[src/rtl/branch_history_table.sv]
// Branch direction predictor: 2^INDEX_BITS saturating counters indexed by
// word-aligned PC, registered lookup with write-first bypass, init sweep
// after reset and on flush.
//
// state  | meaning
// -------+--------------------------------------------------------------
// S_INIT | sweeping WEAK_NT into every entry; lookups/updates ignored
// S_RUN  | table valid; lookups served, updates train the counters
module branch_history_table #(
  parameter int INDEX_BITS = 6,
  parameter int CTR_BITS   = 2,
  parameter int PC_BITS    = 32
) (
  input  logic                clk,
  input  logic                reset_n,
  input  logic                flush,
  input  logic                lookup_valid,
  input  logic [PC_BITS-1:0]  lookup_pc,
  output logic                pred_valid,
  output logic                pred_taken,
  output logic [CTR_BITS-1:0] pred_ctr,
  input  logic                update_valid,
  input  logic [PC_BITS-1:0]  update_pc,
  input  logic                update_taken,
  output logic                ready
);

  localparam int ENTRIES = 2**INDEX_BITS;
  localparam logic [CTR_BITS-1:0]   WEAK_NT  = CTR_BITS'((2**(CTR_BITS-1)) - 1);
  localparam logic [CTR_BITS-1:0]   CTR_MAX  = '1;
  localparam logic [CTR_BITS-1:0]   CTR_ONE  = CTR_BITS'(1);
  localparam logic [INDEX_BITS-1:0] LAST_IDX = '1;

  typedef enum logic {
    S_INIT = 1'b0,
    S_RUN  = 1'b1
  } state_t;

  state_t                r_state;
  logic [INDEX_BITS-1:0] r_ptr;
  logic                  r_ready;
  logic                  r_pred_valid;
  logic                  r_pred_taken;
  logic [CTR_BITS-1:0]   r_pred_ctr;
  logic [CTR_BITS-1:0]   r_table [ENTRIES];

  logic [INDEX_BITS-1:0] w_lk_idx;
  logic [INDEX_BITS-1:0] w_up_idx;
  logic [CTR_BITS-1:0]   w_up_cur;
  logic [CTR_BITS-1:0]   w_up_next;
  logic                  w_up_en;
  logic                  w_we;
  logic [INDEX_BITS-1:0] w_wr_idx;
  logic [CTR_BITS-1:0]   w_wr_val;
  logic                  w_bypass;
  logic [CTR_BITS-1:0]   w_lk_ctr;
  logic                  w_unused;

  assign w_lk_idx = lookup_pc[INDEX_BITS+1:2];
  assign w_up_idx = update_pc[INDEX_BITS+1:2];

  // Upper PC bits alias onto the same entry by design; byte offset is ignored.
  assign w_unused = ^{lookup_pc[PC_BITS-1:INDEX_BITS+2], lookup_pc[1:0],
                      update_pc[PC_BITS-1:INDEX_BITS+2], update_pc[1:0]};

  // Counter update, write-port select and same-index lookup bypass.
  always_comb begin
    w_up_cur  = r_table[w_up_idx];
    w_up_next = w_up_cur;
    if (update_taken) begin
      if (w_up_cur != CTR_MAX) w_up_next = w_up_cur + CTR_ONE;
    end else begin
      if (w_up_cur != '0) w_up_next = w_up_cur - CTR_ONE;
    end
    // A flush drops any update arriving in the same cycle.
    w_up_en  = (r_state == S_RUN) && update_valid && !flush;
    w_we     = (r_state == S_INIT) || w_up_en;
    w_wr_idx = (r_state == S_INIT) ? r_ptr : w_up_idx;
    w_wr_val = (r_state == S_INIT) ? WEAK_NT : w_up_next;
    w_bypass = w_up_en && (w_up_idx == w_lk_idx);
    w_lk_ctr = w_bypass ? w_up_next : r_table[w_lk_idx];
  end

  // Counter storage: no reset, contents come only from sweep and updates.
  always_ff @(posedge clk) begin
    if (w_we) r_table[w_wr_idx] <= w_wr_val;
  end

  // Sequencing FSM with registered ready and prediction outputs.
  always_ff @(posedge clk or negedge reset_n) begin
    if (!reset_n) begin
      r_state      <= S_INIT;
      r_ptr        <= '0;
      r_ready      <= 1'b0;
      r_pred_valid <= 1'b0;
      r_pred_taken <= 1'b0;
      r_pred_ctr   <= '0;
    end else begin
      case (r_state)
        S_INIT: begin
          if (flush) begin
            r_ptr <= '0;
          end else if (r_ptr == LAST_IDX) begin
            r_state <= S_RUN;
            r_ptr   <= '0;
            r_ready <= 1'b1;
          end else begin
            r_ptr <= r_ptr + 1'b1;
          end
        end
        S_RUN: begin
          if (flush) begin
            r_state <= S_INIT;
            r_ptr   <= '0;
            r_ready <= 1'b0;
          end
        end
        default: begin
          r_state <= S_INIT;
          r_ptr   <= '0;
          r_ready <= 1'b0;
        end
      endcase

      if ((r_state == S_RUN) && lookup_valid) begin
        r_pred_valid <= 1'b1;
        r_pred_ctr   <= w_lk_ctr;
        r_pred_taken <= w_lk_ctr[CTR_BITS-1];
      end else begin
        r_pred_valid <= 1'b0;
      end
    end
  end

  assign ready      = r_ready;
  assign pred_valid = r_pred_valid;
  assign pred_taken = r_pred_taken;
  assign pred_ctr   = r_pred_ctr;

endmodule

[config.mk]
export PLATFORM = ihp-sg13g2
export DESIGN_NAME = branch_history_table
export DESIGN_NICKNAME = d
export VERILOG_FILES = /design/src/rtl/branch_history_table.sv
export SDC_FILE = /design/constraint.sdc
export NUM_CORES = 1
export LEC_CHECK = 0
export ABC_AREA = 1
export BUFFER_PORTS_ARGS = -buffer_cell sg13g2_buf_2
export CAP_MARGIN = 40
export CORE_UTILIZATION = 30
export CTS_CLUSTER_DIAMETER = 60
export DETAILED_ROUTE_END_ITERATION = 10
export GPL_ROUTABILITY_DRIVEN = 0
export HOLD_SLACK_MARGIN = 0.1
export PLACE_DENSITY = 0.56
export SKIP_CTS_REPAIR_TIMING = 1
export SLEW_MARGIN = 20
export SYNTH_ARGS = -nofsm -noshare
export SYNTH_HDL_FRONTEND = slang
export SYNTH_SLANG_ARGS = --single-unit
[constraint.sdc]
create_clock -name clk -period 1.52 [get_ports clk]
set_input_delay 0.304 -clock clk [delete_from_list [all_inputs] [get_ports clk]]
set_output_delay 0.304 -clock clk [all_outputs]
set_load 0.01 [all_outputs]
==> key figures, run 1 <==
Power
  – Worst vdd ir: 0.0220 V
  – P per Cell Area: 472 nW/um^2
  – Total power: 10.7 mW
  – Leakage: 2400 nW

Floorplan
  – Row count: 64
  – Tapcells: 0
  – CORE AREA: 59,100 um^2
  – Die X: 280 um
  – Total die area: 78,400 um^2
  – Die height: 280 um
  – Num ports: 75
  – Initial Util: 30.5%

Detailed routing
  – Top sig layer: Metal4
  – Wl on Metal2: 22,900 um
  – Vias/cell: 5.47
  – Routed len/inst: 24.6 um
  – Routed wl Metal3: 19,100 um
  – DR iter-0 viols: 640
  – DRT antenna net count: 0
  – Routed wl Metal4: 1960 um
  – Final WL: 43,900 um
  – Vias: 9,736
  – DRT Pass-1 Iters: 5
  – Post-route DRC: 0

Worst setup path
  – Most used cell, CP: nand3_1
  – Data arrival time of the critical path: 1.94 ns
  – Setup crit end kind: register
  – CP Launch Type: register
  – Cell chain of the critical path: inv_4 -> o21ai_1 -> nand2_1 -> nand3_1 -> nand3_1 -> nand3_1 -> nand3_1 -> nand2_2 -> nand2_2 -> a21oi_2 -> buf_8 -> buf_16 -> nand3_1 -> nand2_1
  – Crit Path Category: register to register
  – Max stage delay cell, worst path: dfrbpq_2
  – Max stage delay on crit path: 0.20 ns
  – CP Data Required Time: 1.78 ns
  – Crit Path Max Fanout: 8

Timing
  – Fin. Hold Viols: 0
  – Max-fanout violation count: 1
  – Fmax: 0.595 GHz
  – Setup TNS: -12.76 ns
  – Setup violations, final: 126
  – Final min period: 1.68 ns
  – Final worst setup slack: -0.161 ns
  – Worst slew pin tran: 0.259 ns
  – Period Utilization, post-route: 111%
  – Relative slew slack: 89.7%
  – Max Transition Viols Final: 0
  – Smallest hold slack: 0.134 ns
  – Clk_skew: 0.0108 ns
  – RSZ-0062 raised after global routing: yes

Outcome
  – Status: complete, but fails checks
  – Violated checks: fanout limit, setup timing

Yosys
  – Post-synthesis sequential area ratio: 37.8%
  – Top cells by area in the synthesized netlist: dfrbpq_1 (38%), nand2_1 (14%), nand3_1 (11%), nand2_2 (7.8%), inv_1 (4.8%)
  – Count leader, synth: nand2_1
  – Cell taking the most area after synthesis: dfrbpq_1
  – Mean Syn Cell Area: 13.1 um^2
  – Synth unique cells: 32
  – Synth top area share: 37.8%
  – YS warnings: 1
  – Top FF cell, synth: dfrbpq_1
  – Mapped Area: 18,000 um^2
  – Cell count after synthesis: 1,377
  – Top post-synthesis cells by count: nand2_1 (342), nand3_1 (209), inv_1 (158), dfrbpq_1 (139), nand2_2 (129)
  – Register bit total from synthesis: 139

GRT
  – Antenna violations before repair: 0
  – Overall routing resource usage: 7.40%
  – GRT overflow: 0
  – First-pass GRT wire length: 66,300 um
  – Largest net degree at the start of global routing: 17
  – Vias in the first global route: 9,635

CTS
  – Clk buf depth: 3
  – CTS sink cnt: 139
  – CTS tree: built
  – CTS Root Cell: buf_8
  – Num CTS Buffers: 49
  – Clock latency on the worst-skew pair: 0.38 ns
  – Reg clk slew, reported paths: 0.03 ns
  – H-tree levels: 5

Placement
  – Post-DP Area: 20,500 um^2
  – DP Wirelength: 34,400 um
  – Port bufs: 22
  – Post-placement cell count: 1,710

Cells and area
  – Ant diodes: 0
  – Share of cells above drive strength 1: 20.4%
  – Layout Cell Area excl Fill: 22,700 um^2
  – Filler cells: 3,860
  – Nets: 1,841
  – Post-layout instance count excluding filler cells: 1,780
  – Area grow syn2layout: 26.0%

Min path
  – Worst hold path type: primary input to asynchronous set/reset pin

Run
  – Max cap viols: 0
==> layout by cell type, fill, tap and decap left out, types with 3 or more instances in the layout <==
master,count
xnor2_1,6
a21oi_1,82
nand3b_1,4
inv_1,166
inv_4,3
nor3_1,6
nor2_1,77
a22oi_1,3
nor2_2,20
nand2_1,337
buf_2,57
inv_2,7
buf_8,79
dfrbpq_2,4
nand2b_1,16
a21oi_2,4
nor2b_1,5
nand3_1,209
buf_4,17
nand2_2,134
buf_1,156
buf_16,33
tiehi,128
and2_1,3
dfrbpq_1,135
o21ai_1,82
==> area by class of cell <==
class                      instances  area, um^2  area share, %
multi-input combinational        993        8640           38.1
tie                              128         929           4.10
inverter                         167         980           4.32
sequential                       139        6820           30.1
timing repair buffer             293        3750           16.5
clock inverter                    11        59.9          0.264
clock buffer                      49        1500           6.63
==> per-stage QoR <==
stage / setup slack (ns) / utilization, %
global placement: -0.470 / 34.6
detailed placement: -0.741 / 34.7
finish: -0.161 / 38.4
global route: -0.279 / 38.4
floorplan: -0.00590 / -
CTS: -0.351 / 37.3
==> registers in the layout, indices dropped and copies added, names as in the netlist <==
signal      flops
r_table       128
pred_valid      1
r_ptr           6
r_state         1
pred_ctr        1
pred_taken      1
ready           1
==> worst paths after layout <==
| path | slack (ns) | startpoint | cells after the start | to |
|---|---|---|---|---|
| setup / recovery | -0.16 | r_table[10][1] | 14 | r_table[38][1] |
| hold / removal | 0.13 | reset_n | 1 | ready |
| setup reg to reg | -0.16 | r_table[10][1] | 14 | r_table[38][1] |
| hold reg to reg | 0.29 | ready | 2 | ready |
| max in group asynchronous | 1.11 | reset_n | 2 | pred_valid |
| min in group clk | 0.20 | lookup_valid | 3 | pred_valid |
==> critical path: cells and delay by family, from the launching register on <==
family	cells	cell delay, ns
buf+inv	3	0.26
compound gates	2	0.29
simple gates	9	0.80
flops	1	0.20
==> logic make-up after synthesis <==
kind of cell	share of synthesized area, %
and+or+nand+nor	38.5
buffers and inverters	14.3
AOI/OAI and AO/OA	8.89
DFF	37.8
xor gates and xnor gates	0.484
other	0.0403
==> layer usage <==
metal	up-vias	track usage (%)
Metal3	261	11.9
Metal4	0	0.356
Metal5	-	0
Metal2	4339	18.0
Metal1	5136	-
==> report_power, final <==
group | switching, mW | internal [mW] | total (mW)
clock | 1.42 | 3.14 | 4.57
sequential | 0.0392 | 5.07 | 5.11
combinational | 0.573 | 0.451 | 1.02
total | 2.04 | 8.66 | 10.7
(Power assumes the default switching activity.)
==> run 2: changes to the inputs <==
--- a/config.mk
+++ b/config.mk
@@ -8,6 +8,8 @@
 export ABC_AREA = 1
 export BUFFER_PORTS_ARGS = -buffer_cell sg13g2_buf_2
 export CAP_MARGIN = 40
+export CORE_ASPECT_RATIO = 0.8
+export CORE_MARGIN = 20
 export CORE_UTILIZATION = 30
 export CTS_CLUSTER_DIAMETER = 60
 export DETAILED_ROUTE_END_ITERATION = 10
==> run 2 against run 1 <==
Effect of this change: the run still ends with fanout limit, setup timing unresolved; global-route usage down 0.090 points; first-iteration DRC count shrank 20%; non-clock buffer count is 3 higher; count of clock-buffer cells in the layout is the same; critical path type is now primary input to register.
==> key figures, run 2 (same netlist as run 1, synthesis figures left out) <==
CTS
  – Reg clk slew, reported paths: 0.03 ns
  – CTS sink cnt: 139
  – CTS tree: built
  – Num CTS Buffers: 49
  – H-tree levels: 5
  – Clock latency on the worst-skew pair: 0.38 ns
  – CTS Root Cell: buf_8
  – Clk buf depth: 3

Timing
  – Final worst setup slack: -0.0544 ns
  – Max Transition Viols Final: 0
  – RSZ-0062 raised after global routing: yes
  – Worst slew pin tran: 0.238 ns
  – Setup violations, final: 127
  – Max-fanout violation count: 1
  – Fmax: 0.635 GHz
  – Clk_skew: 0.00641 ns
  – Final min period: 1.57 ns
  – Smallest hold slack: 0.181 ns
  – Relative slew slack: 90.5%
  – Fin. Hold Viols: 0
  – Period Utilization, post-route: 104%

Cells and area
  – Most frequent cells in the layout: nand2_1 (335), nand3_1 (209), inv_1 (160)
  – Area grow syn2layout: 27.1%
  – Top flop regs: r_table: 128 flops, r_ptr: 6 flops
  – Ant diodes: 0
  – Nets: 1,844
  – Max reg flops: 128
  – Share of cells above drive strength 1: 21.8%
  – Largest reg by FF count: r_table
  – Commonest non-fill, non-tap cell in the layout: nand2_1

Detailed routing
  – Wl on Metal2: 21,100 um
  – Vias: 9,729
  – DRT Pass-1 Iters: 5
  – Post-route DRC: 0
  – DR iter-0 viols: 511
  – Vias/cell: 5.46
  – Final WL: 44,500 um
  – Routed wl Metal4: 1390 um
  – DRT antenna net count: 0
  – Routed len/inst: 24.9 um
  – Routed wl Metal3: 21,900 um

Power
  – P per Cell Area: 467 nW/um^2
  – Leakage: 2380 nW
  – Worst vdd ir: 0.0151 V
  – Total power: 10.7 mW

Worst setup path
  – Setup crit end kind: register
  – RR Startpoint: r_table[18][1]
  – CP endpoint: r_table[11][0]
  – Crit Path Max Fanout: 8
  – Reg2reg end: r_table[11][0]
  – Crit path launch: update_pc[4]
  – CP Launch Type: primary input
  – R2R depth: 15
  – R2R Setup Slk: -0.04 ns
  – CP Data Required Time: 1.78 ns
  – Data arrival time of the critical path: 1.83 ns
  – Crit Path Category: primary input to register

Floorplan
  – Row count: 57
  – Die height: 259 um
  – Num ports: 75
  – Tapcells: 0
  – Initial Util: 30.5%
  – Die X: 314 um
  – Total die area: 81,300 um^2
  – CORE AREA: 58,900 um^2

Placement
  – Port bufs: 22
  – DP Wirelength: 35,400 um
  – Pre-CTS WS: -0.479 ns

GRT
  – Overall routing resource usage: 7.31%
  – Vias in the first global route: 9,856
  – First-pass GRT wire length: 67,200 um
  – Antenna violations before repair: 0
  – GRT overflow: 0
  – Largest net degree at the start of global routing: 17

Run
  – Max cap viols: 0

Min path
  – Hold Crit Depth: 3
  – Worst hold path type: primary input to register

Outcome
  – Violated checks: fanout limit, setup timing
  – Status: complete, but fails checks
[run 2: cell types whose count changed in the layout (fill, tap and decap cells not counted), sizes merged]
cell         delta
dlygate4sd3     +1
buf             +2
[run 2: how the worst min path moves through the flow]
| stage | start | endpoint | slack, ns |
|---|---|---|---|
| finish | lookup_valid | pred_valid | 0.18 |
| global placement | r_ptr[3] | r_ptr[3] | 0.28 |
| CTS | reset_n | r_ptr[0] | 0.09 |
| global route | lookup_valid | pred_valid | 0.15 |
| floorplan | r_ptr[3] | r_ptr[3] | 0.27 |
| detailed placement | r_ptr[3] | r_ptr[3] | 0.28 |
[run 2: final cells by class]
type                            count  area, um^2
Clock buffer                       49        1500
Clock inverter                     11        59.9
Tie cell                          128         929
Multi-Input combinational cell    993        8680
Inverter                          167         998
Sequential cell                   139        6830
Fill cell                        3819       36100
Timing Repair Buffer              296        3880
[run 2: where the power goes]
group          internal (mW)  switching [mW]  total (mW)
clock network           3.14            1.41        4.55
logic                  0.453           0.574        1.03
registers               5.07          0.0382        5.11
total                   8.67            2.02        10.7
[run 2: per-layer routing]
metal | part of all wire (%) | track usage (%) | up-vias
Metal3 | 49 | 13.4 | 224
Metal5 | 0.054 | 0 | -
Metal2 | 48 | 16.1 | 4343
Metal1 | - | - | 5156
Metal4 | 3.1 | 0 | 6
[run 2: per-stage QoR]
step | std cells | setup TNS, ns | utilization (%) | instance area (um^2)
CTS | 1777 | -3.71 | 37.9 | 22300
global route | 1783 | -14.93 | 38.8 | 22900
finish | 1783 | -3.31 | 38.8 | 22900
global placement | 1713 | -51.39 | 35.1 | 20700
floorplan | 1504 | -0.322 | - | 18900
detailed placement | 1717 | -55.74 | 35.2 | 20700
[run 2: critical path, cell delays in order]
cell      delay (ns)
buf_4           0.08
buf_8           0.09
inv_16          0.03
buf_16          0.07
buf_16          0.07
nand2_1         0.04
nand3_1         0.05
nand3_1         0.15
nand3_1         0.07
nand3_1         0.10
nand3_1         0.08
nand3b_1        0.13
nand2_2         0.05
nand3_1         0.10
buf_2           0.13
buf_16          0.10
buf_16          0.09
nand2_2         0.03
nand2_2         0.04
==> run 3: changes to the inputs <==
--- a/config.mk
+++ b/config.mk
@@ -16,6 +16,7 @@
 export GPL_ROUTABILITY_DRIVEN = 0
 export HOLD_SLACK_MARGIN = 0.1
 export PLACE_DENSITY = 0.56
+export RECOVER_POWER = 50
 export SKIP_CTS_REPAIR_TIMING = 1
 export SLEW_MARGIN = 20
 export SYNTH_ARGS = -nofsm -noshare
==> run 3 against run 2 <==
Effect of this change: the run still ends with fanout limit, setup timing unresolved; non-clock buffer count unchanged; highest routed layer unchanged; critical path type unchanged; clock skew up 0.00053 ns; worst hold slack barely moved; total power hardly changed.
==> key figures, run 3 (same netlist as run 1, synthesis figures left out) <==
CTS
  – Clk buf depth: 3
  – Num CTS Buffers: 49
  – CTS Root Cell: buf_8
  – H-tree levels: 5
  – Reg clk slew, reported paths: 0.03 ns
  – CTS sink cnt: 139
  – CTS tree: built
  – Clock latency on the worst-skew pair: 0.38 ns

Timing
  – Setup TNS: -3.12 ns
  – Final min period: 1.57 ns
  – Worst slew pin tran: 0.234 ns
  – Max Transition Viols Final: 0
  – RSZ-0062 raised after global routing: yes
  – Relative slew slack: 90.7%
  – Setup violations, final: 126
  – Final worst setup slack: -0.0537 ns
  – Fin. Hold Viols: 0
  – Clk_skew: 0.00694 ns
  – Fmax: 0.635 GHz
  – Max-fanout violation count: 1
  – Period Utilization, post-route: 104%

Worst setup path
  – Reg2reg end: r_table[21][0]
  – Data arrival time of the critical path: 1.84 ns
  – RR Startpoint: r_table[18][1]
  – Critical path's top delay family: simple AND/OR/NAND/NOR gates
  – R2R Setup Slk: -0.04 ns
  – R2R depth: 15
  – Max stage delay cell, worst path: nand3_1
  – CP Launch Type: primary input
  – Cell chain of the critical path: buf_4 -> buf_8 -> inv_16 -> buf_16 -> buf_16 -> nand2_1 -> nand3_1 -> nand3_1 -> nand3_1 -> nand3_1 -> nand3_1 -> nand3b_1 -> nand2_2 -> nand3_1 -> buf_2 -> buf_16 -> buf_8 -> nand2_2 -> nand2_2
  – Max stage delay on crit path: 0.15 ns
  – Setup crit end kind: register
  – CP Data Required Time: 1.78 ns
  – WP buf/inv: 8
  – Most used cell, CP: nand3_1
  – Crit Path Max Fanout: 8
  – Crit Path Category: primary input to register

Placement
  – Post-placement cell count: 1,717
  – Port bufs: 22
  – DP Wirelength: 35,400 um
  – Pre-CTS WS: -0.479 ns

Power
  – Worst vdd ir: 0.0151 V
  – Leakage: 2380 nW
  – P per Cell Area: 467 nW/um^2

Detailed routing
  – DRT Pass-1 Iters: 4
  – DRT antenna net count: 0
  – Final WL: 44,500 um
  – Vias: 9,697
  – DR iter-0 viols: 458
  – Post-route DRC: 0
  – Routed len/inst: 24.9 um
  – Vias/cell: 5.44

Floorplan
  – Row count: 57
  – Initial Util: 30.5%
  – Die height: 259 um
  – Die X: 314 um
  – Total die area: 81,300 um^2
  – Tapcells: 0
  – CORE AREA: 58,900 um^2
  – Num ports: 75

GRT
  – Antenna violations before repair: 0
  – Vias in the first global route: 9,856
  – GRT overflow: 0
  – Overall routing resource usage: 7.31%
  – First-pass GRT wire length: 67,200 um
  – Largest net degree at the start of global routing: 17

Cells and area
  – Most frequent cells in the layout: nand2_1 (335), nand3_1 (209), inv_1 (160)
  – Commonest non-fill, non-tap cell in the layout: nand2_1
  – Area grow syn2layout: 27.1%
  – Filler cells: 3,821
  – Top flop regs: r_table: 128 flops, r_ptr: 6 flops
  – Max reg flops: 128
  – Ant diodes: 0
  – Post-layout instance count excluding filler cells: 1,783
  – Nets: 1,844
  – Largest reg by FF count: r_table
  – Share of cells above drive strength 1: 21.6%
  – Layout Utilization: 38.8%

Min path
  – Worst hold path type: primary input to register
  – Hold Startpoint: lookup_valid
  – Hold Crit Depth: 3
  – Worst Hold Path EP: pred_valid

Outcome
  – Status: complete, but fails checks
  – Violated checks: fanout limit, setup timing

Run
  – Max cap viols: 0
-- run 3: through the flow --
| stage | power (mW) | area, um^2 | hold WS (ns) |
|---|---|---|---|
| finish | 10.7 | 22900 | 0.181 |
| detailed placement | 6.12 | 20700 | 0.281 |
| floorplan | 5.78 | 18900 | 0.266 |
| global route | 11.0 | 22900 | 0.147 |
| global placement | 6.11 | 20700 | 0.282 |
| CTS | 10.7 | 22300 | 0.0851 |
-- run 3: how the worst max path moves through the flow --
stage	startpoint	endpoint	slack, ns	cells after the start
after floorplan	update_pc[4]	r_table[56][0]	-0.006	17
after global placement	update_pc[4]	r_table[25][0]	-0.45	18
after detailed placement	update_pc[4]	r_table[27][0]	-0.48	18
after CTS	update_pc[4]	r_table[28][0]	-0.07	18
after global routing	r_table[12][1]	r_table[11][0]	-0.15	15
final	update_pc[4]	r_table[21][0]	-0.05	19
-- run 3: final cells by class --
cell class              instances  area (um^2)  share of cell area (%)
clock inverters                11         59.9                   0.262
multi-input cells             993         8680                    38.0
repair buffers                296         3870                    16.9
inverters                     167          998                    4.36
clock buffers                  49         1500                    6.58
tie cells                     128          929                    4.06
flip-flops and latches        139         6830                    29.8
-- run 3: report_power, final --
part	switching [mW]	internal [mW]
logic	0.573	0.452
registers	0.0382	5.07
clock network	1.40	3.14
-- run 3: per-layer routing --
metal,GRT usage (%),up-vias,routed length (um)
Metal5,0,-,50
Metal2,16.1,4341,21300
Metal3,13.4,198,22000
Metal1,-,5152,-
Metal4,0,6,1150
-- run 3: worst register-to-register path, stage delays in order (launching register included) --
cell and delay, ns:
dfrbpq_1 0.18, inv_1 0.07, nand2_1 0.07, nand3_1 0.05, nand3_1 0.12, nand3_1 0.07, nand3_1 0.13, nand3_1 0.09
nand3b_1 0.13, nand2_2 0.05, nand3_1 0.10, buf_2 0.13, buf_16 0.10, buf_8 0.10, nand2_2 0.03, nand2_2 0.04
